--- config.mk ---
export PLATFORM = asap7
export DESIGN_NAME = game_ctrl
export DESIGN_NICKNAME = d
export VERILOG_FILES = /design/src/rtl/breakout_pkg.sv /design/src/rtl/btn_edge.sv /design/src/rtl/game_ctrl.sv
export SDC_FILE = /design/constraint.sdc
export NUM_CORES = 1
export LEC_CHECK = 0
export BUFFER_PORTS_ARGS = -buffer_cell BUFx2_ASAP7_75t_R
export CAP_MARGIN = 40
export CORE_UTILIZATION = 63
export CORNER = TC
export DETAILED_ROUTE_END_ITERATION = 16
export PLACE_DENSITY = 0.91
export SYNTH_ARGS = -nofsm -noshare
export SYNTH_HDL_FRONTEND = slang
export SYNTH_SLANG_ARGS = --single-unit
--- constraint.sdc ---
# times in ps, capacitances in fF
create_clock -name clk -period 480 [get_ports clk]
set_input_delay 48 -clock clk [delete_from_list [all_inputs] [get_ports clk]]
set_output_delay 48 -clock clk [all_outputs]
set_load 5 [all_outputs]
--- src/rtl/breakout_pkg.sv ---
// ============================================================================
// breakout_pkg : shared game-state encoding and datapath widths
// Revision     : 1.0
// ============================================================================
`default_nettype none

package breakout_pkg;

    localparam int PADDLE_W = 10;
    localparam int SCORE_W  = 8;
    localparam int LIVES_W  = 3;

    typedef enum logic [2:0] {
        ST_IDLE  = 3'd0,
        ST_SERVE = 3'd1,
        ST_PLAY  = 3'd2,
        ST_LOST  = 3'd3,
        ST_OVER  = 3'd4
    } game_state_t;

endpackage

`default_nettype wire

--- src/rtl/btn_edge.sv ---
// ============================================================================
// btn_edge : frame-sampled press detector and held level for one button
// Revision : 1.0
// ============================================================================
`default_nettype none

module btn_edge (
    input  logic clk,
    input  logic nRst,
    input  logic en,
    input  logic tick,
    input  logic btn,
    output logic press,
    output logic held
);

    logic prev;

    // Sampling only on the frame tick gives a 16 ms debounce window.
    always_ff @(posedge clk or negedge nRst) begin
        if (!nRst) begin
            prev <= 1'b0;
        end else if (en && tick) begin
            prev <= btn;
        end
    end

    assign press = en && tick && btn && !prev;
    assign held  = btn;

endmodule

`default_nettype wire

--- src/rtl/game_ctrl.sv ---
// ============================================================================
// game_ctrl : breakout game sequencer (state, paddle, lives, score, pulses)
// Revision  : 1.0
// ============================================================================
`default_nettype none

module game_ctrl
    import breakout_pkg::*;
#(
    parameter int PADDLE_MIN  = 0,
    parameter int PADDLE_MAX  = 576,
    parameter int PADDLE_STEP = 4,
    parameter int PADDLE_INIT = 288,
    parameter int LIVES_INIT  = 3,
    parameter int LOST_FRAMES = 60
) (
    input  logic                clk,
    input  logic                nRst,
    input  logic                en,
    input  logic                frame_tick,
    input  logic                btn_left,
    input  logic                btn_right,
    input  logic                btn_select,
    input  logic                brick_hit,
    input  logic                ball_lost,
    input  logic                bricks_cleared,
    output logic [2:0]          state,
    output logic [PADDLE_W-1:0] paddle_x,
    output logic [LIVES_W-1:0]  lives,
    output logic [SCORE_W-1:0]  score,
    output logic                ball_launch,
    output logic                level_reset
);

    localparam int PW1   = PADDLE_W + 1;
    localparam int CNT_W = (LOST_FRAMES > 1) ? $clog2(LOST_FRAMES) : 1;

    game_state_t         cur_state, nxt_state;
    logic [PADDLE_W-1:0] nxt_paddle;
    logic [LIVES_W-1:0]  nxt_lives;
    logic [SCORE_W-1:0]  nxt_score;
    logic [CNT_W-1:0]    lost_cnt, nxt_cnt;
    logic                nxt_launch, nxt_lreset;
    logic [PW1-1:0]      pad_up;

    logic left_press, left_held, right_press, right_held, sel_press, sel_held;
    logic unused_ok;

    btn_edge u_btn_left (
        .clk(clk), .nRst(nRst), .en(en), .tick(frame_tick),
        .btn(btn_left), .press(left_press), .held(left_held)
    );
    btn_edge u_btn_right (
        .clk(clk), .nRst(nRst), .en(en), .tick(frame_tick),
        .btn(btn_right), .press(right_press), .held(right_held)
    );
    btn_edge u_btn_select (
        .clk(clk), .nRst(nRst), .en(en), .tick(frame_tick),
        .btn(btn_select), .press(sel_press), .held(sel_held)
    );

    // Paddle uses levels, select uses edges; the remaining outputs are spare.
    assign unused_ok = &{1'b0, left_press, right_press, sel_held};

    assign state = cur_state;

    always_ff @(posedge clk or negedge nRst) begin
        if (!nRst) begin
            cur_state   <= ST_IDLE;
            paddle_x    <= PADDLE_W'(PADDLE_INIT);
            lives       <= '0;
            score       <= '0;
            lost_cnt    <= '0;
            ball_launch <= 1'b0;
            level_reset <= 1'b0;
        end else begin
            cur_state   <= nxt_state;
            paddle_x    <= nxt_paddle;
            lives       <= nxt_lives;
            score       <= nxt_score;
            lost_cnt    <= nxt_cnt;
            ball_launch <= nxt_launch;
            level_reset <= nxt_lreset;
        end
    end

    always_comb begin
        nxt_state  = cur_state;
        nxt_paddle = paddle_x;
        nxt_lives  = lives;
        nxt_score  = score;
        nxt_cnt    = lost_cnt;
        nxt_launch = 1'b0;
        nxt_lreset = 1'b0;
        pad_up     = {1'b0, paddle_x} + PW1'(PADDLE_STEP);

        if (en) begin
            if ((cur_state == ST_SERVE || cur_state == ST_PLAY) && frame_tick) begin
                if (left_held && !right_held) begin
                    nxt_paddle = ({1'b0, paddle_x} < PW1'(PADDLE_MIN + PADDLE_STEP))
                               ? PADDLE_W'(PADDLE_MIN) : paddle_x - PADDLE_W'(PADDLE_STEP);
                end else if (right_held && !left_held) begin
                    nxt_paddle = (pad_up > PW1'(PADDLE_MAX))
                               ? PADDLE_W'(PADDLE_MAX) : pad_up[PADDLE_W-1:0];
                end
            end

            case (cur_state)
                ST_IDLE: begin
                    if (sel_press) begin
                        nxt_state  = ST_SERVE;
                        nxt_lives  = LIVES_W'(LIVES_INIT);
                        nxt_score  = '0;
                        nxt_paddle = PADDLE_W'(PADDLE_INIT);
                        nxt_lreset = 1'b1;
                    end
                end
                ST_SERVE: begin
                    if (sel_press) begin
                        nxt_state  = ST_PLAY;
                        nxt_launch = 1'b1;
                    end
                end
                ST_PLAY: begin
                    if (brick_hit && score != '1) begin
                        nxt_score = score + 1'b1;
                    end
                    // A lost ball outranks a cleared field arriving together.
                    if (ball_lost) begin
                        nxt_state = ST_LOST;
                        nxt_lives = (lives != '0) ? lives - 1'b1 : lives;
                        nxt_cnt   = '0;
                    end else if (bricks_cleared) begin
                        nxt_state  = ST_SERVE;
                        nxt_lreset = 1'b1;
                    end
                end
                ST_LOST: begin
                    if (frame_tick) begin
                        if (lost_cnt == CNT_W'(LOST_FRAMES - 1)) begin
                            if (lives == '0) begin
                                nxt_state = ST_OVER;
                            end else begin
                                nxt_state  = ST_SERVE;
                                nxt_paddle = PADDLE_W'(PADDLE_INIT);
                            end
                        end else begin
                            nxt_cnt = lost_cnt + 1'b1;
                        end
                    end
                end
                ST_OVER: begin
                    if (sel_press) begin
                        nxt_state = ST_IDLE;
                    end
                end
                default: nxt_state = ST_IDLE;
            endcase
        end
    end

endmodule

`default_nettype wire

--- asap7_excerpts/config.mk ---
# Some lines of asap7/config.mk
# A value set with ?= is a default, which the design's own settings replace.
export DONT_USE_CELLS          = *x1p*_ASAP7* *xp*_ASAP7*
export DONT_USE_CELLS          += SDF* ICG*
export IO_PLACER_H             ?= M4
export IO_PLACER_V             ?= M5
export PLACE_DENSITY ?= 0.60
export MIN_ROUTING_LAYER       ?= M2
export MIN_CLK_ROUTING_LAYER   ?= M4
export MAX_ROUTING_LAYER       ?= M7
--- asap7_excerpts/tech.lef ---
# Some lines of asap7/lef/asap7_tech_1x_201209.lef
LAYER M2
  TYPE ROUTING ;
  DIRECTION HORIZONTAL ;
  WIDTH 0.018 ;
  PITCH 0.045 0.036 ;
END M2
LAYER M3
  TYPE ROUTING ;
  DIRECTION VERTICAL ;
  PITCH 0.036 ;
  WIDTH 0.018 ;
END M3
LAYER M4
  TYPE ROUTING ;
  DIRECTION HORIZONTAL ;
  PITCH 0.048 ;
  WIDTH 0.024 ;
END M4
LAYER M5
  TYPE ROUTING ;
  DIRECTION VERTICAL ;
  PITCH 0.048 ;
  WIDTH 0.024 ;
END M5
LAYER M6
  TYPE ROUTING ;
  DIRECTION HORIZONTAL ;
  PITCH 0.064 ;
  WIDTH 0.032 ;
END M6
LAYER M7
  TYPE ROUTING ;
  DIRECTION VERTICAL ;
  PITCH 0.064 ;
  WIDTH 0.032 ;
  TYPE ROUTING ;
  DIRECTION VERTICAL ;
END M7
# Some lines of asap7/lef/asap7sc7p5t_28_R_1x_220121a.lef
SITE asap7sc7p5t
  CLASS CORE ;
  SIZE 0.054 BY 0.270 ;
END asap7sc7p5t
--- asap7_excerpts/setRC.tcl ---
# Some lines of asap7/setRC.tcl
# Resistance in kohm and capacitance in fF, per um of wire. Final timing uses extracted values instead.
set_layer_rc -layer M2 -resistance 4.62311E-02 -capacitance 1.84542E-01
set_layer_rc -layer M3 -resistance 3.63251E-02 -capacitance 1.53955E-01
set_layer_rc -layer M4 -resistance 2.03083E-02 -capacitance 1.89434E-01
set_layer_rc -layer M5 -resistance 1.93005E-02 -capacitance 1.71593E-01
set_layer_rc -layer M6 -resistance 1.18619E-02 -capacitance 1.76146E-01
set_layer_rc -layer M7 -resistance 1.25311E-02 -capacitance 1.47030E-01
set_wire_rc -signal -resistance 3.23151E-02 -capacitance 1.73323E-01
set_wire_rc -clock -resistance 5.13971E-02 -capacitance 1.44549E-01
--- asap7_excerpts/cells.lib ---
/* An excerpt, not the whole library; the values are those that the flow read. It holds, for a
   selection of cell families, the type with the most instances after synthesis (run 1). It also
   covers part of the worst setup path after synthesis (run 1). Delay tables are given for some arcs
   of that path, cut to the rows and columns near its slews and loads. Units and nominal conditions,
   the same in each file, are given once. Other cells, attributes and tables are omitted. */
/* asap7/lib/NLDM/asap7sc7p5t_INVBUF_RVT_TT_nldm_220122.lib.gz */
library (asap7sc7p5t_INVBUF_RVT_TT_nldm_211120) {
  delay_model : table_lookup;
  capacitive_load_unit (1,ff);
  leakage_power_unit : "1pW";
  time_unit : "1ps";
  voltage_unit : "1V";
  nom_temperature : 25;
  nom_voltage : 0.7;
  operating_conditions (PVT_0P7V_25C) {
    process : 1;
    temperature : 25;
    voltage : 0.7;
  }
  cell (INVx1_ASAP7_75t_R) {
    area : 0.04374;
    leakage_power () {
      value : 51.1588;
    }
    pin (Y) {
      direction : output;
      function : "!A";
      max_capacitance : 46.08;
    }
    pin (A) {
      direction : input;
      capacitance : 0.619928;
    }
  }
}
/* asap7/lib/NLDM/asap7sc7p5t_OA_RVT_TT_nldm_211120.lib.gz */
library (asap7sc7p5t_OA_RVT_TT_nldm_211120) {
  cell (OA211x2_ASAP7_75t_R) {
    area : 0.11664;
    leakage_power () {
      value : 158.446;
    }
    pin (Y) {
      direction : output;
      function : "(A1 * B * C) + (A2 * B * C)";
      max_capacitance : 92.16;
    }
    pin (A1) {
      direction : input;
      capacitance : 0.488092;
    }
    pin (A2) {
      direction : input;
      capacitance : 0.516908;
    }
    pin (B) {
      direction : input;
      capacitance : 0.393812;
    }
    pin (C) {
      direction : input;
      capacitance : 0.404454;
    }
  }
}
/* asap7/lib/NLDM/asap7sc7p5t_SEQ_RVT_TT_nldm_220123.lib */
library (asap7sc7p5t_SEQ_RVT_TT_nldm_220123) {
  lu_table_template (delay_template_7x7) {
    variable_1 : input_net_transition;
    variable_2 : total_output_net_capacitance;
  }
  cell (DFFASRHQNx1_ASAP7_75t_R) {
    area : 0.37908;
    leakage_power () {
      value : 288.555;
    }
    pin (QN) {
      direction : output;
      function : "IQN";
      max_capacitance : 46.08;
      timing () {
        related_pin : "CLK";
        timing_sense : non_unate;
        timing_type : rising_edge;
        cell_fall (delay_template_7x7) {
          index_1 ("5, 10");
          index_2 ("2.88, 5.76");
          values ( \
            "67.2161, 80.6453", \
            "68.9454, 82.3745" \
          );
        }
      }
    }
    pin (CLK) {
      direction : input;
      capacitance : 0.462899;
    }
    pin (D) {
      direction : input;
      capacitance : 0.561679;
    }
    pin (RESETN) {
      direction : input;
      capacitance : 0.73979;
    }
    pin (SETN) {
      direction : input;
      capacitance : 1.07945;
    }
    ff (IQN,IQNN) {
      clear : "!SETN";
      clocked_on : "CLK";
      next_state : "!D";
      preset : "!RESETN";
    }
  }
}
/* asap7/lib/NLDM/asap7sc7p5t_SIMPLE_RVT_TT_nldm_211120.lib.gz */
library (asap7sc7p5t_SIMPLE_RVT_TT_nldm_211120) {
  lu_table_template (delay_template_7x7_x1) {
    variable_1 : input_net_transition;
    variable_2 : total_output_net_capacitance;
  }
  cell (AND3x2_ASAP7_75t_R) {
    area : 0.10206;
    pin (Y) {
      direction : output;
      function : "(A * B * C)";
      max_capacitance : 92.16;
      timing () {
        related_pin : "B";
        timing_sense : positive_unate;
        timing_type : combinational;
        cell_rise (delay_template_7x7_x1) {
          index_1 ("10, 20");
          index_2 ("1.44, 2.88");
          values ( \
            "29.0595, 33.2905", \
            "31.3807, 35.5937" \
          );
        }
      }
    }
    pin (A) {
      direction : input;
      capacitance : 0.590458;
    }
    pin (B) {
      direction : input;
      capacitance : 0.550805;
    }
    pin (C) {
      direction : input;
      capacitance : 0.584114;
    }
  }
  cell (NAND2x2_ASAP7_75t_R) {
    area : 0.1458;
    pin (Y) {
      direction : output;
      function : "(!A) + (!B)";
      max_capacitance : 92.16;
      timing () {
        related_pin : "A";
        timing_sense : negative_unate;
        timing_type : combinational;
        cell_rise (delay_template_7x7_x1) {
          index_1 ("20, 40");
          index_2 ("2.88, 5.76, 11.52");
          values ( \
            "18.69, 24.5359, 36.0475", \
            "25.2834, 32.0861, 43.7188" \
          );
        }
      }
    }
    pin (A) {
      direction : input;
      capacitance : 1.92205;
    }
    pin (B) {
      direction : input;
      capacitance : 2.03952;
    }
  }
  cell (OR3x1_ASAP7_75t_R) {
    area : 0.08748;
    leakage_power () {
      value : 98.7865;
    }
    pin (Y) {
      direction : output;
      function : "(A) + (B) + (C)";
      max_capacitance : 46.08;
    }
    pin (A) {
      direction : input;
      capacitance : 0.591509;
    }
    pin (B) {
      direction : input;
      capacitance : 0.553062;
    }
    pin (C) {
      direction : input;
      capacitance : 0.553348;
    }
  }
  cell (OR4x2_ASAP7_75t_R) {
    area : 0.11664;
    pin (Y) {
      direction : output;
      function : "(A) + (B) + (C) + (D)";
      max_capacitance : 92.16;
      timing () {
        related_pin : "D";
        timing_sense : positive_unate;
        timing_type : combinational;
        cell_rise (delay_template_7x7_x1) {
          index_1 ("20, 40, 80");
          index_2 ("1.44, 2.88");
          values ( \
            "22.0131, 25.3108", \
            "27.6771, 31.0464", \
            "35.2663, 38.7085" \
          );
        }
      }
    }
    pin (A) {
      direction : input;
      capacitance : 0.594252;
    }
    pin (B) {
      direction : input;
      capacitance : 0.551577;
    }
    pin (C) {
      direction : input;
      capacitance : 0.548324;
    }
    pin (D) {
      direction : input;
      capacitance : 0.565738;
    }
  }
}
======== After elaboration in Yosys (flattened, before gate mapping) ========
Cells that the tools add are included.
W data, S select, Z words.
storage, ports and cells
  input bits .............................. 10
  word-level logic and storage cells ...... 88
  output and inout port bits .............. 26
  register bits after elaboration ......... 33
operators by class
  $lt $le $gt $ge ......................... 2
  add/sub/neg operators ................... 5
  equality and inequality tests ........... 16
  reductions and logical operators ........ 20
  mux-type cells .......................... 37
operator list
  operator                 number
  $mux W10                 9
  $mux W3                  11
  $pmux W10 S2             1
  $mux W6                  3
  $mux W8                  2
  $pmux W8 S2              1
  $pmux W3 S5              1
  $ne A2 B2 Y1 const B     7
  $pmux W6 S2              1
  $add A10 B3 Y11 const B  1
  $gt A11 B10 Y1 const B   1
  $lt A10 B3 Y1 const B    1
  $reduce_and A5 Y1        2
  $sub A10 B3 Y10 const B  1
  $add A8 B1 Y8 const B    1
  $ne A8 B8 Y1 const B     1
  $logic_and A1 B1 Y1      7
  $reduce_and A7 Y1        1
  $add A6 B1 Y6 const B    1
  $eq A3 B2 Y1 const B     2
  $eq A6 B6 Y1 const B     1
  $logic_not A3 Y1         2
  $mux W1                  6
  $pmux W3 S2              1
  other kinds (11)         15

======== Depth between registers and ports, before layout ========
Gate-level depths: netlist (run 1).
  depth in word-level cells ............... 10
  mapped depth ............................ 7
  gate-level depth less buffers ........... 5

======== Cells and area by module ========
Synthesis (run 1) repeated with hierarchy kept, for this count alone.
unflattened totals
  cell total of the unflattened synthesis .. 293
  area total of the unflattened synthesis .. 38.112 um^2
modules (own cells, without submodules)
  module     cells an instance  area an instance (um^2)  instances
  game_ctrl  272                35.400                   1
  btn_edge   7                  0.904                    3

======== Worst setup path before layout (run 1) ========
OpenSTA, ideal clock, no wires.
  kind .................................... register to register
  from .................................... register score[0]
  to ...................................... register score[6]
  cell stages (with the launch flop) ...... 6
  path buffers ............................ 0
  data arrival time ....................... 271.3 ps
  setup time .............................. 20.0 ps
  required time ........................... 460.0 ps
  setup slack ............................. 188.7 ps
  cell sequence ........................... DFFASRHQNx1 > OR5x1 > OR4x1 > NAND2x2 > OR4x2 > AND3x2
on the way
  cells in the longest elaborated chain, start to end .. 4
ends and longest elaborated chain
  item                                                   RTL line         source
  from (decl)                                            game_ctrl.sv:30  output logic [SCORE_W-1:0] score,
  from (signal assigned)                                 game_ctrl.sv:80  score <= nxt_score;
  branches (longest 4 deep; another with $add A8 B1 Y8)  n/a
Several ways; the timed one is not identified. The select of a mux whose other input is x is not followed.
A chain may end at the register's enable or synchronous reset.

======== Worst setup path after layout (run 1) ========
  from .................................... register cur_state[2] (netlist: state[2])
  to ...................................... register lost_cnt[5]
on the way
  cells in the longest elaborated chain, start to end .. 3
ends and longest elaborated chain
  item                                                                 RTL line          source
  from (decl)                                                          game_ctrl.sv:38   game_state_t cur_state, nxt_state;
  from (signal assigned)                                               game_ctrl.sv:77   cur_state <= nxt_state;
  $eq A3 B2 Y1                                                         game_ctrl.sv:108  case (cur_state)
  $ne A2 B2 Y1 (no line) / $reduce_bool A2 Y1 (equally long branches)  n/a
  $reduce_and A5 Y1 (no line)                                          n/a
  to (signal assigned)                                                 game_ctrl.sv:81   lost_cnt <= nxt_cnt;
  to (decl)                                                            game_ctrl.sv:42   logic [CNT_W-1:0] lost_cnt, nxt_cnt;
Several ways; a longest one is shown, not always the timed one.

======== The excerpt's cells in the synthesized netlist (run 1) ========
cells by type
  cell type         number  total area (um^2)
  INVx1             36      1.575
  DFFASRHQNx1       33      12.510
  OA211x2           16      1.866
  OR3x1             14      1.225
  NAND2x2           1       0.146
  OR4x2             1       0.117
  AND3x2            1       0.102
  other types (30)  176     18.575
  all cells         278     36.115

======== Cell delays on the worst setup path before layout (run 1) ========
OpenSTA, ideal clock, no wires.
start of the path
  kind .................................... register to register
  launch clock arrival .................... 0.0 ps
arc by arc
  cell type    arc        transitions   slew at the input (ps)  fanout  load capacitance (fF)  cell delay (ps)  arrival at the output (ps)
  DFFASRHQNx1  CLK -> QN  rise -> fall  0.0                     5       3.73                   69.4             69.4
  OR5x1        C -> Y     fall -> fall  43.5                    5       3.96                   66.9             136.3
  OR4x1        D -> Y     fall -> fall  38.6                    3       2.94                   53.6             189.9
  NAND2x2      A -> Y     fall -> rise  29.3                    8       5.78                   28.1             218.0
  OR4x2        D -> Y     rise -> rise  35.3                    2       1.51                   26.5             244.5
  AND3x2       B -> Y     rise -> rise  11.3                    1       0.56                   26.8             271.3
end of the path
  data arrival time ....................... 271.3 ps
  required time ........................... 460.0 ps
  setup slack ............................. 188.7 ps

==> impl_metrics.yaml, run 1 <==
clock_tree:
  path_clk_slew_ps: 33
  post-cts-setup-buffers: 0
  htree_num_levels: 2
  cts_made_buffers: 5
  cts_tree: "done"
  clkSinkCount: 33
  ctsLongestPathBuffers: 2
  cts-resized-gates: 0
  clk_latency_ps: 53
  root_buffer: "BUFx2"
  ctsHoldBuffers: 0
die:
  die_h_microns: 9.571
  dieWidth_microns: 9.571
  fp.dieArea_sq_um: 91.60
  rows: 27
  coreArea_sq_um: 54.72
  start_util_pct: 66.00
  io_pins: 36
synthesis:
  yosys-top-cells-count: "INVx1 (36), DFFASRHQNx1 (33), OA211x2 (16)"
  netlist_area_sq_um: 36.12
  synthFlopType: "DFFASRHQNx1"
  synth_cell_types: 37
  ys_top_cells_by_area: "DFFASRHQNx1 (35%), OA211x2 (5.2%), INVx1 (4.4%), OAI21x1 (3.9%), AND4x1 (3.4%)"
  seq_area_frac_synth_pct: 34.64
  yosysTopAreaCellShare_pct: 34.64
  syn_avg_cell_area_sq_um: 0.1299
  synth-seq-cells: 33
  yosysWarnings: 1
  syn_inst: 278
  yosysTopAreaCell: "DFFASRHQNx1"
  async_flop_share_pct: 100.0
  yosys.cell_count.top_type: "INVx1"
finish:
  finalNetCount: 348
  drive_gt1_share_pct: 30.38
  finalCoreUtilization_pct: 74.95
  areaGrowthSynthToFinish_pct: 13.56
  seqCellArea_sq_um: 12.51
  multi_input_area_sq_um: 20.56
  n_antenna_cell: 0
  filler_cell_count: 295
pwr:
  sw_frac_of_total_pct: 48.35
  seq_power_share_pct: 38.5
  internal-power_uw: 215.6
  power_uw: 417.6
  power_frac_comb_pct: 49.9
  peakVddDrop_v: 0.002216
  clock_power_share_pct: 11.6
  p_leak_uw: 0.03029
  switchingPower_uw: 201.9
  power.density_mw_per_mm2: 10180
setup_path:
  path_max_fanout: 12
  end_kind: "flop"
  path_class: "reg -> reg"
  arrival_ps: 364
  worstSetupStartpointType: "flop"
  crit_required_ps: 526
global_routing:
  grt_max_degree: 34
  grt_pass1_vias: 2556
  grt.overflow.total: 0
  grtUsageTotal_pct: 9.723
  grt_pass1_wl_microns: 1138
timing:
  fin_skew_ps: 5.678
  tns_ps: 0
  finalCritPeriodShare_pct: 66.25
  slew_violations: 0
  hold_violations: 0
  worst_pin_slew_ps: 148.0
  slew_headroom_pct: 53.76
  rsz0062_at_grt: "no"
  min_period_ps: 318.0
  max_freq_mhz: 3145
  setup_viol: 0
  layout_setup_ws_ps: 162.0
detailed_routing:
  ant_nets: 0
  drc: 0
  drt_iter0_drc: 59
  routed_wl_microns: 706
  vias: 2907
  viasPerCell: 7.397
  firstDrtPassIters: 3
  wl_per_cell_microns: 1.796
place:
  port_buffers: 35
  gp_congestion: 0.5543
  dp_hpwl_microns: 535.6
  dp_slack_ps: 165.2
flow_run:
  maxCapViolations: 0
min_path:
  min_path_type: "in -> async"
status:
  outcome: "finished clean"
-- final cells by class --
cell class / count / share of cell area, %
Tap cell: 54 / 3.839
Clock inverter: 1 / 0.1777
Inverter: 38 / 4.124
Clock buffer: 7 / 1.493
Sequential cell: 33 / 30.50
Multi-Input combinational cell: 192 / 50.12
Timing Repair Buffer: 35 / 6.221
Tie cell: 33 / 3.519
-- kinds of logic (layout without fill, tap and decap cells) --
group,count (synthesis),after routing,share of synthesized area [%]
AOI/OAI and AO/OA,76,76,24.71
DFF,33,33,34.64
and+or+nand+nor,110,110,29.55
other,1,33,0.1211
xor gates and xnor gates,6,6,2.665
buffers and inverters,52,81,8.317
-- layer usage --
metal	track usage (%)	part of all wire, %	routed length (microns)
M5	2.687	3.1	22
M4	3.032	13	91
M3	19.66	51	357
M7	0	0	0
M2	21.93	33	235
M6	0	0	0
-- final timing paths --
check	from	end	slack (ps)	cells after the start
max in group asynchronous	nRst	paddle_x[8]	390	1
worst max-delay path	state[2]	lost_cnt[5]	162	5
worst min register to register	score[4]	score[4]	60	1
worst min-delay path	nRst	lost_cnt[2]	16	1
worst max register to register	state[2]	lost_cnt[5]	162	5
min in group clk	btn_select	u_btn_select.prev	17	2
-- flip-flops by register name, indices dropped and copies added, names as in the netlist --
register / count
ball_launch: 1
level_reset: 1
lives: 3
lost_cnt: 6
paddle_x: 10
score: 8
state: 3
u_btn_select.prev: 1
-- through the flow --
| stage | cell area, sq um | hold slack [ps] | instances |
|---|---|---|---|
| floorplan | 37.51 | 21.33 | 310 |
| global placement | 40.33 | 59.76 | 385 |
| detailed placement | 40.33 | 61.27 | 385 |
| CTS | 41.01 | 15.04 | 393 |
| global route | 41.01 | 12.91 | 393 |
| finish | 41.01 | 15.94 | 393 |
-- placed cells by master, fill, tap and decap left out, types with 2 or more instances in the layout --
master | synthesis | final
AND4x1 | 12 | 12
AND2x2 | 11 | 11
TIEHIx1 | 1 | 33
OAI22x1 | 6 | 6
AO21x1 | 10 | 10
AO32x1 | 4 | 4
AND5x1 | 6 | 6
NAND3x1 | 3 | 3
NAND2x1 | 13 | 13
OR4x1 | 7 | 7
AND4x2 | 3 | 3
OAI21x1 | 12 | 12
INVx2 | 2 | 2
OR2x2 | 8 | 8
DFFASRHQNx1 | 33 | 33
AOI21x1 | 9 | 9
INVx1 | 36 | 36
OA211x2 | 16 | 16
XOR2x2 | 2 | 2
XNOR2x2 | 4 | 4
NOR2x1 | 13 | 13
OA21x2 | 10 | 10
OR5x1 | 4 | 4
AOI22x1 | 3 | 3
BUFx2 | 6 | 41
AND3x1 | 12 | 12
OR3x1 | 14 | 14
AO22x1 | 3 | 3
-- power groups by stage --
stage / Combinational [uW] / Clock, uW / Sequential [uW]
2_1_floorplan: 200 / 0 / 137
3_3_place_gp: 206 / 0 / 162
3_5_place_dp: 207 / 0 / 163
4_1_cts: 208 / 48.6 / 160
5_1_grt: 217 / 51.2 / 164
6_report: 208 / 48.2 / 161
-- worst max-delay path, stage by stage (launching register included) --
cell and delay (ps):
DFFASRHQNx1 103, NAND2x1 43, NOR2x1 34, AO22x1 50, NAND3x1 54, OAI22x1 23
Note: power is estimated with default switching activity, not from simulation.
==> inputs of run 2 (changes only) <==
CORE_UTILIZATION = 53   (was 63)
PLACE_DENSITY = 0.82   (was 0.91)
clock period = 286 ps   (was 480 ps; I/O delays follow)
==> run 2 against run 1 <==
Effect of this change:
- flip-flop and latch count is the same
- first-iteration DRC count grew 49%
- final cell count grew 12%
- via count grew 4.7%
- core utilization shrank 7.1 points
- count of clock-buffer cells in the layout is the same
- critical path type unchanged
- critical endpoint is now paddle_x[7]
- largest power group unchanged
==> impl_metrics.yaml, run 2 (synthesized netlist as in run 1, its figures left out) <==
status:
  outcome: "finished clean"
finish:
  drive_gt1_share_pct: 38.22
  regMostFlops: "paddle_x"
  finalInstanceArea_sq_um: 45.11
  finalCoreUtilization_pct: 67.85
  final_common_cell: "BUFx2"
  areaGrowthSynthToFinish_pct: 24.91
  largest_reg_flops: 10
  reg_top3: "paddle_x: 10 flops, score: 8 flops, lost_cnt: 6 flops"
  finalNetCount: 391
  n_antenna_cell: 0
  mostFrequentLayoutCells: "BUFx2 (45), BUFx3 (37), INVx1 (36)"
setup_path:
  cp_cell_sequence: "BUFx3, OR2x2, OR5x1, XNOR2x2, AO32x1, AO32x1"
  path_class: "reg -> reg"
  worstSetupStartpointType: "flop"
  crit_buf_inv: 1
  path_max_fanout: 8
  end_kind: "flop"
  crit_required_ps: 325
  arrival_ps: 321
  critPathTopFamily: "simple AND/OR/NAND/NOR gates"
  critPathLaunch: "paddle_x[3]"
  crit_top_cell: "AO32x1"
  slowest_stage: "DFFASRHQNx1"
  cpPeakStageDelay_ps: 77
  r2r_start: "paddle_x[3]"
place:
  dpl-instance-area_sq_um: 43.48
  gp_congestion: 0.5490
  dp_hpwl_microns: 587
  port_buffers: 35
pwr:
  p_leak_uw: 0.03679
  power_uw: 787.4
  power_frac_comb_pct: 58.8
  switchingPower_uw: 355.4
  seq_power_share_pct: 28.7
  peakVddDrop_v: 0.004508
  power.density_mw_per_mm2: 17460
  internal-power_uw: 432.0
  sw_frac_of_total_pct: 45.14
  clock_power_share_pct: 12.5
global_routing:
  grtUsageTotal_pct: 9.225
  grt_pass1_vias: 2762
  grt_max_degree: 21
  grt_pass1_wl_microns: 1221
  grt.overflow.total: 0
min_path:
  min_path_type: "in -> reg"
  min_from: "frame_tick"
clock_tree:
  cts_made_buffers: 5
  path_clk_slew_ps: 34
  ctsLongestPathBuffers: 2
  clk_latency_ps: 54
  cts-resized-gates: 0
  cts_tree: "done"
  htree_num_levels: 2
  root_buffer: "BUFx2"
  clkSinkCount: 33
detailed_routing:
  drt_iter0_drc: 88
  routed_wl_microns: 762
  firstDrtPassIters: 6
  viasPerCell: 6.889
  ant_nets: 0
  wl_per_cell_microns: 1.724
  vias: 3045
  drc: 0
timing:
  worst_pin_slew_ps: 85.32
  slew_violations: 0
  max_freq_mhz: 3535
  rsz0062_at_grt: "yes"
  min_period_ps: 282.9
  fin_skew_ps: 6.527
  tns_ps: 0
  hold_violations: 0
  slew_headroom_pct: 73.34
  finalCritPeriodShare_pct: 98.91
  hold_ws_ps: 10.18
  setup_viol: 0
die:
  coreArea_sq_um: 66.48
  rows: 30
  io_pins: 36
  start_util_pct: 54.32
  die_h_microns: 10.25
  dieWidth_microns: 10.25
  fp.dieArea_sq_um: 105.1
flow_run:
  maxCapViolations: 0
run 2: cell types whose count changed in the layout (fill, tap and decap cells not counted), sizes merged:
cell / change
BUF: +43
run 2: final cells by class:
type | instances | area [sq um]
fill | 373 | 21.37
sequential | 33 | 12.51
clock inverter | 1 | 0.08748
timing repair buffer | 78 | 6.299
inverter | 38 | 1.691
clock buffer | 7 | 0.7727
tap | 60 | 1.750
tie | 33 | 1.443
multi-input combinational | 192 | 20.56
run 2: power groups by stage:
stage	combinational, uW	clock (uW)	sequential [uW]
2_1_floorplan	336	0	229
3_3_place_gp	436	0	235
3_5_place_dp	440	0	236
4_1_cts	442	99.5	232
5_1_grt	482	103	229
6_report	463	98.6	226
run 2: worst paths after layout:
path | to | slack [ps] | cells past startpoint
setup / recovery | paddle_x[7] | 3 | 6
hold / removal | u_btn_select.prev | 10 | 3
setup reg to reg | paddle_x[7] | 3 | 6
hold reg to reg | paddle_x[0] | 62 | 1
max in group asynchronous | score[6] | 210 | 5
min in group asynchronous | paddle_x[5] | 13 | 4
run 2: timing repair:
item	4_1_cts	5_1_grt
endpoints found under the setup margin	0	9
hold buffers	5	0
setup buffers	0	4
hold endpoints to repair	14	0
run 2: worst reg2reg max path: cells and delay by family, from the launching register on:
family	cells	stage delay [ps]
buffers and inverters	1	35
DFF	1	77
and+or+nand+nor	2	78
AOI/OAI and AO/OA	2	49
xor gates and xnor gates	1	30
run 2: layer usage:
layer,track usage (%),wire length (microns)
M5,2.817,24
M2,20.97,265
M7,0,0
M3,18.85,386
M6,0,0
M4,2.269,86
run 2: per-stage QoR:
stage / worst slack, ps / cells
final: 3.125 / 442
after global routing: -2.671 / 442
after CTS: 0.2493 / 438
after detailed placement: 1.150 / 425
after global placement: 5.083 / 425
after floorplan: 0.05124 / 310
==> inputs of run 3 (changes only) <==
ABC_AREA = 1   (was unset)
CORE_UTILIZATION = 54   (was 53)
PLACE_DENSITY = 0.83   (was 0.82)
==> run 3 against run 2 <==
Effect of this change:
- critical path type unchanged
- sequential share of layout area is 1.7 points lower
- routed wire length is 2.2% lower
- worst hold slack worse by 1.6 ps
- total power is 18% higher
==> impl_metrics.yaml, run 3 <==
timing:
  rsz0062_at_grt: "no"
  finalCritPeriodShare_pct: 95.63
  hold_violations: 0
  slew_violations: 0
  min_period_ps: 273.5
  fin_skew_ps: 5.178
  slew_headroom_pct: 77.14
  max_freq_mhz: 3656
  layout_setup_ws_ps: 12.51
  setup_viol: 0
  tns_ps: 0
  worst_pin_slew_ps: 73.17
finish:
  areaGrowthSynthToFinish_pct: 18.88
  largest_reg_flops: 10
  n_antenna_cell: 0
  final_common_cell: "NAND2x1"
  reg_top3: "paddle_x: 10 flops, score: 8 flops, lost_cnt: 6 flops"
  regMostFlops: "paddle_x"
  finalNetCount: 433
  mostFrequentLayoutCells: "NAND2x1 (50), INVx1 (46), BUFx2 (45)"
  drive_gt1_share_pct: 28.07
synthesis:
  syn_inst: 332
  yosysWarnings: 1
  yosys-top-cells-count: "NAND2x1 (50), INVx1 (46), NOR2x1 (38)"
  yosysTopAreaCellShare_pct: 30.91
  synth-seq-cells: 33
  seq_area_frac_synth_pct: 30.91
  synthSimpleGateAreaFrac_pct: 33.79
  synthFlopType: "DFFASRHQNx1"
  synth_xor_area_share_pct: 3.566
  synth_compound_area_share_pct: 21.58
  synth_comb_area_leader: "simple AND/OR/NAND/NOR gates"
  ys_top_cells_by_area: "DFFASRHQNx1 (31%), NAND2x1 (11%), OAI21x1 (9.8%), NOR2x1 (8.2%), AO21x1 (5.2%)"
  synth_cell_types: 29
  synth_adder_area_share_pct: 0
  async_flop_share_pct: 100.0
  yosys.cell_count.top_type: "NAND2x1"
  netlist_area_sq_um: 40.47
  syn_avg_cell_area_sq_um: 0.1219
  yosysTopAreaCell: "DFFASRHQNx1"
min_path:
  min_path_type: "in -> reg"
  holdPathStages: 3
clock_tree:
  cts-resized-gates: 0
  root_buffer: "BUFx2"
  path_clk_slew_ps: 34
  clk_latency_ps: 54
  clkSinkCount: 33
  cts_tree: "done"
  cts_made_buffers: 5
  ctsLongestPathBuffers: 2
  htree_num_levels: 2
die:
  start_util_pct: 56.32
  io_pins: 36
  rows: 31
  coreArea_sq_um: 71.86
  dieWidth_microns: 10.66
  fp.dieArea_sq_um: 113.6
  die_h_microns: 10.66
pwr:
  peakVddDrop_v: 0.004253
  power.density_mw_per_mm2: 19370
  p_leak_uw: 0.03531
setup_path:
  end_kind: "flop"
  critical_path_depth: 7
  arrival_ps: 309
  worstSetupStartpointType: "flop"
  path_class: "reg -> reg"
  crit_required_ps: 322
  rr_worst_depth: 7
  critPathTopFamily: "flip-flops"
  crit_top_cell: "BUFx3"
  cpPeakStageDelay_ps: 70
  cp_cell_sequence: "NAND2x1, BUFx3, NOR3x1, AOI21x1, BUFx3, NAND3x1, OAI21x1"
  path_max_fanout: 6
  crit_buf_inv: 2
  slowest_stage: "DFFASRHQNx1"
place:
  port_buffers: 35
  gp_congestion: 0.5366
  dp_slack_ps: 15.93
  dp_hpwl_microns: 595
detailed_routing:
  firstDrtPassIters: 4
  ant_nets: 0
  drt_iter0_drc: 34
  drc: 0
  vias: 3025
  routed_wl_microns: 745
  wl_per_cell_microns: 1.533
  viasPerCell: 6.224
global_routing:
  grt_pass1_vias: 2868
  grt_max_degree: 18
  grt.overflow.total: 0
  grt.m4_usage_pct: 2.380
  gr-usage-m3_pct: 18.41
  use_m2_pct: 18.80
  grt_pass1_wl_microns: 1261
  grtUsageTotal_pct: 8.595
  grt_busiest_layer: "M2"
status:
  outcome: "finished clean"
flow_run:
  maxCapViolations: 0
-- run 3: cell types whose count changed in the layout (fill, tap and decap cells not counted), sizes merged, moves of 8 or more --
cell	previous run	this run
OA211	16	0
OAI21	12	34
INV	39	58
NOR2	13	40
NAND2	14	52
BUF	85	71
NAND3	3	13
AND4	15	2
OR4	8	0
AO21	10	25
OR3	14	6
-- run 3: worst register-to-register path: stages (launching register included) --
cell	delay, ps
DFFASRHQNx1	70
NAND2x1	24
BUFx3	25
NOR3x1	29
AOI21x1	45
BUFx3	35
NAND3x1	13
OAI21x1	15
-- run 3: what timing repair did --
action	CTS	global route
setup buffers	0	0
hold buffers	5	0
endpoints found under the hold margin	17	0
-- run 3: worst paths after layout --
path | startpoint | endpoint | slack, ps
max | state[0] | paddle_x[4] | 13
min | btn_select | u_btn_select.prev | 9
max reg2reg | state[0] | paddle_x[4] | 13
min reg2reg | score[7] | score[7] | 58
max in group asynchronous | nRst | lives[0] | 208
min in group asynchronous | nRst | paddle_x[8] | 12
-- run 3: kinds of logic (layout without fill, tap and decap cells) --
group | Yosys count | count (layout)
and+or+nand+nor | 138 | 138
buffers and inverters | 69 | 129
DFF | 33 | 33
other | 1 | 33
AOI/OAI and AO/OA | 82 | 82
xor gates and xnor gates | 9 | 9
-- run 3: metal layers --
layer,up-vias,routed length [microns]
M7,-,0
M6,0,0
M5,0,22
M4,31,73
M3,159,387
M2,1639,261
M1,1196,-
-- run 3: where the power goes --
group | switching [uW] | internal, uW
Sequential | 56.4 | 182
Clock | 52.2 | 35.2
Combinational | 362 | 244
Total | 471 | 461
-- run 3: layout make-up --
class | count | area [sq um]
multi-input combinational | 229 | 23.85
sequential | 33 | 12.51
fill | 378 | 23.75
timing repair buffer | 65 | 5.161
tap | 62 | 1.808
inverter | 56 | 2.624
clock inverter | 2 | 0.1458
clock buffer | 6 | 0.5686
tie | 33 | 1.443
-- run 3: metrics by stage --
| step | hold WS [ps] | std cells | utilization, % | total power (uW) | cell area (sq um) |
|---|---|---|---|---|---|
| 3_3_place_gp | 43.16 | 473 | 65.45 | 841.1 | 47.04 |
| 3_5_place_dp | 43.24 | 473 | 65.45 | 847.9 | 47.04 |
| 4_1_cts | 8.092 | 486 | 66.95 | 934.2 | 48.11 |
| 5_1_grt | 5.122 | 486 | 66.95 | 967.4 | 48.11 |
| 2_1_floorplan | 1.932 | 364 | - | 740.5 | 41.87 |
| 6_report | 8.603 | 486 | 66.95 | 931.9 | 48.11 |
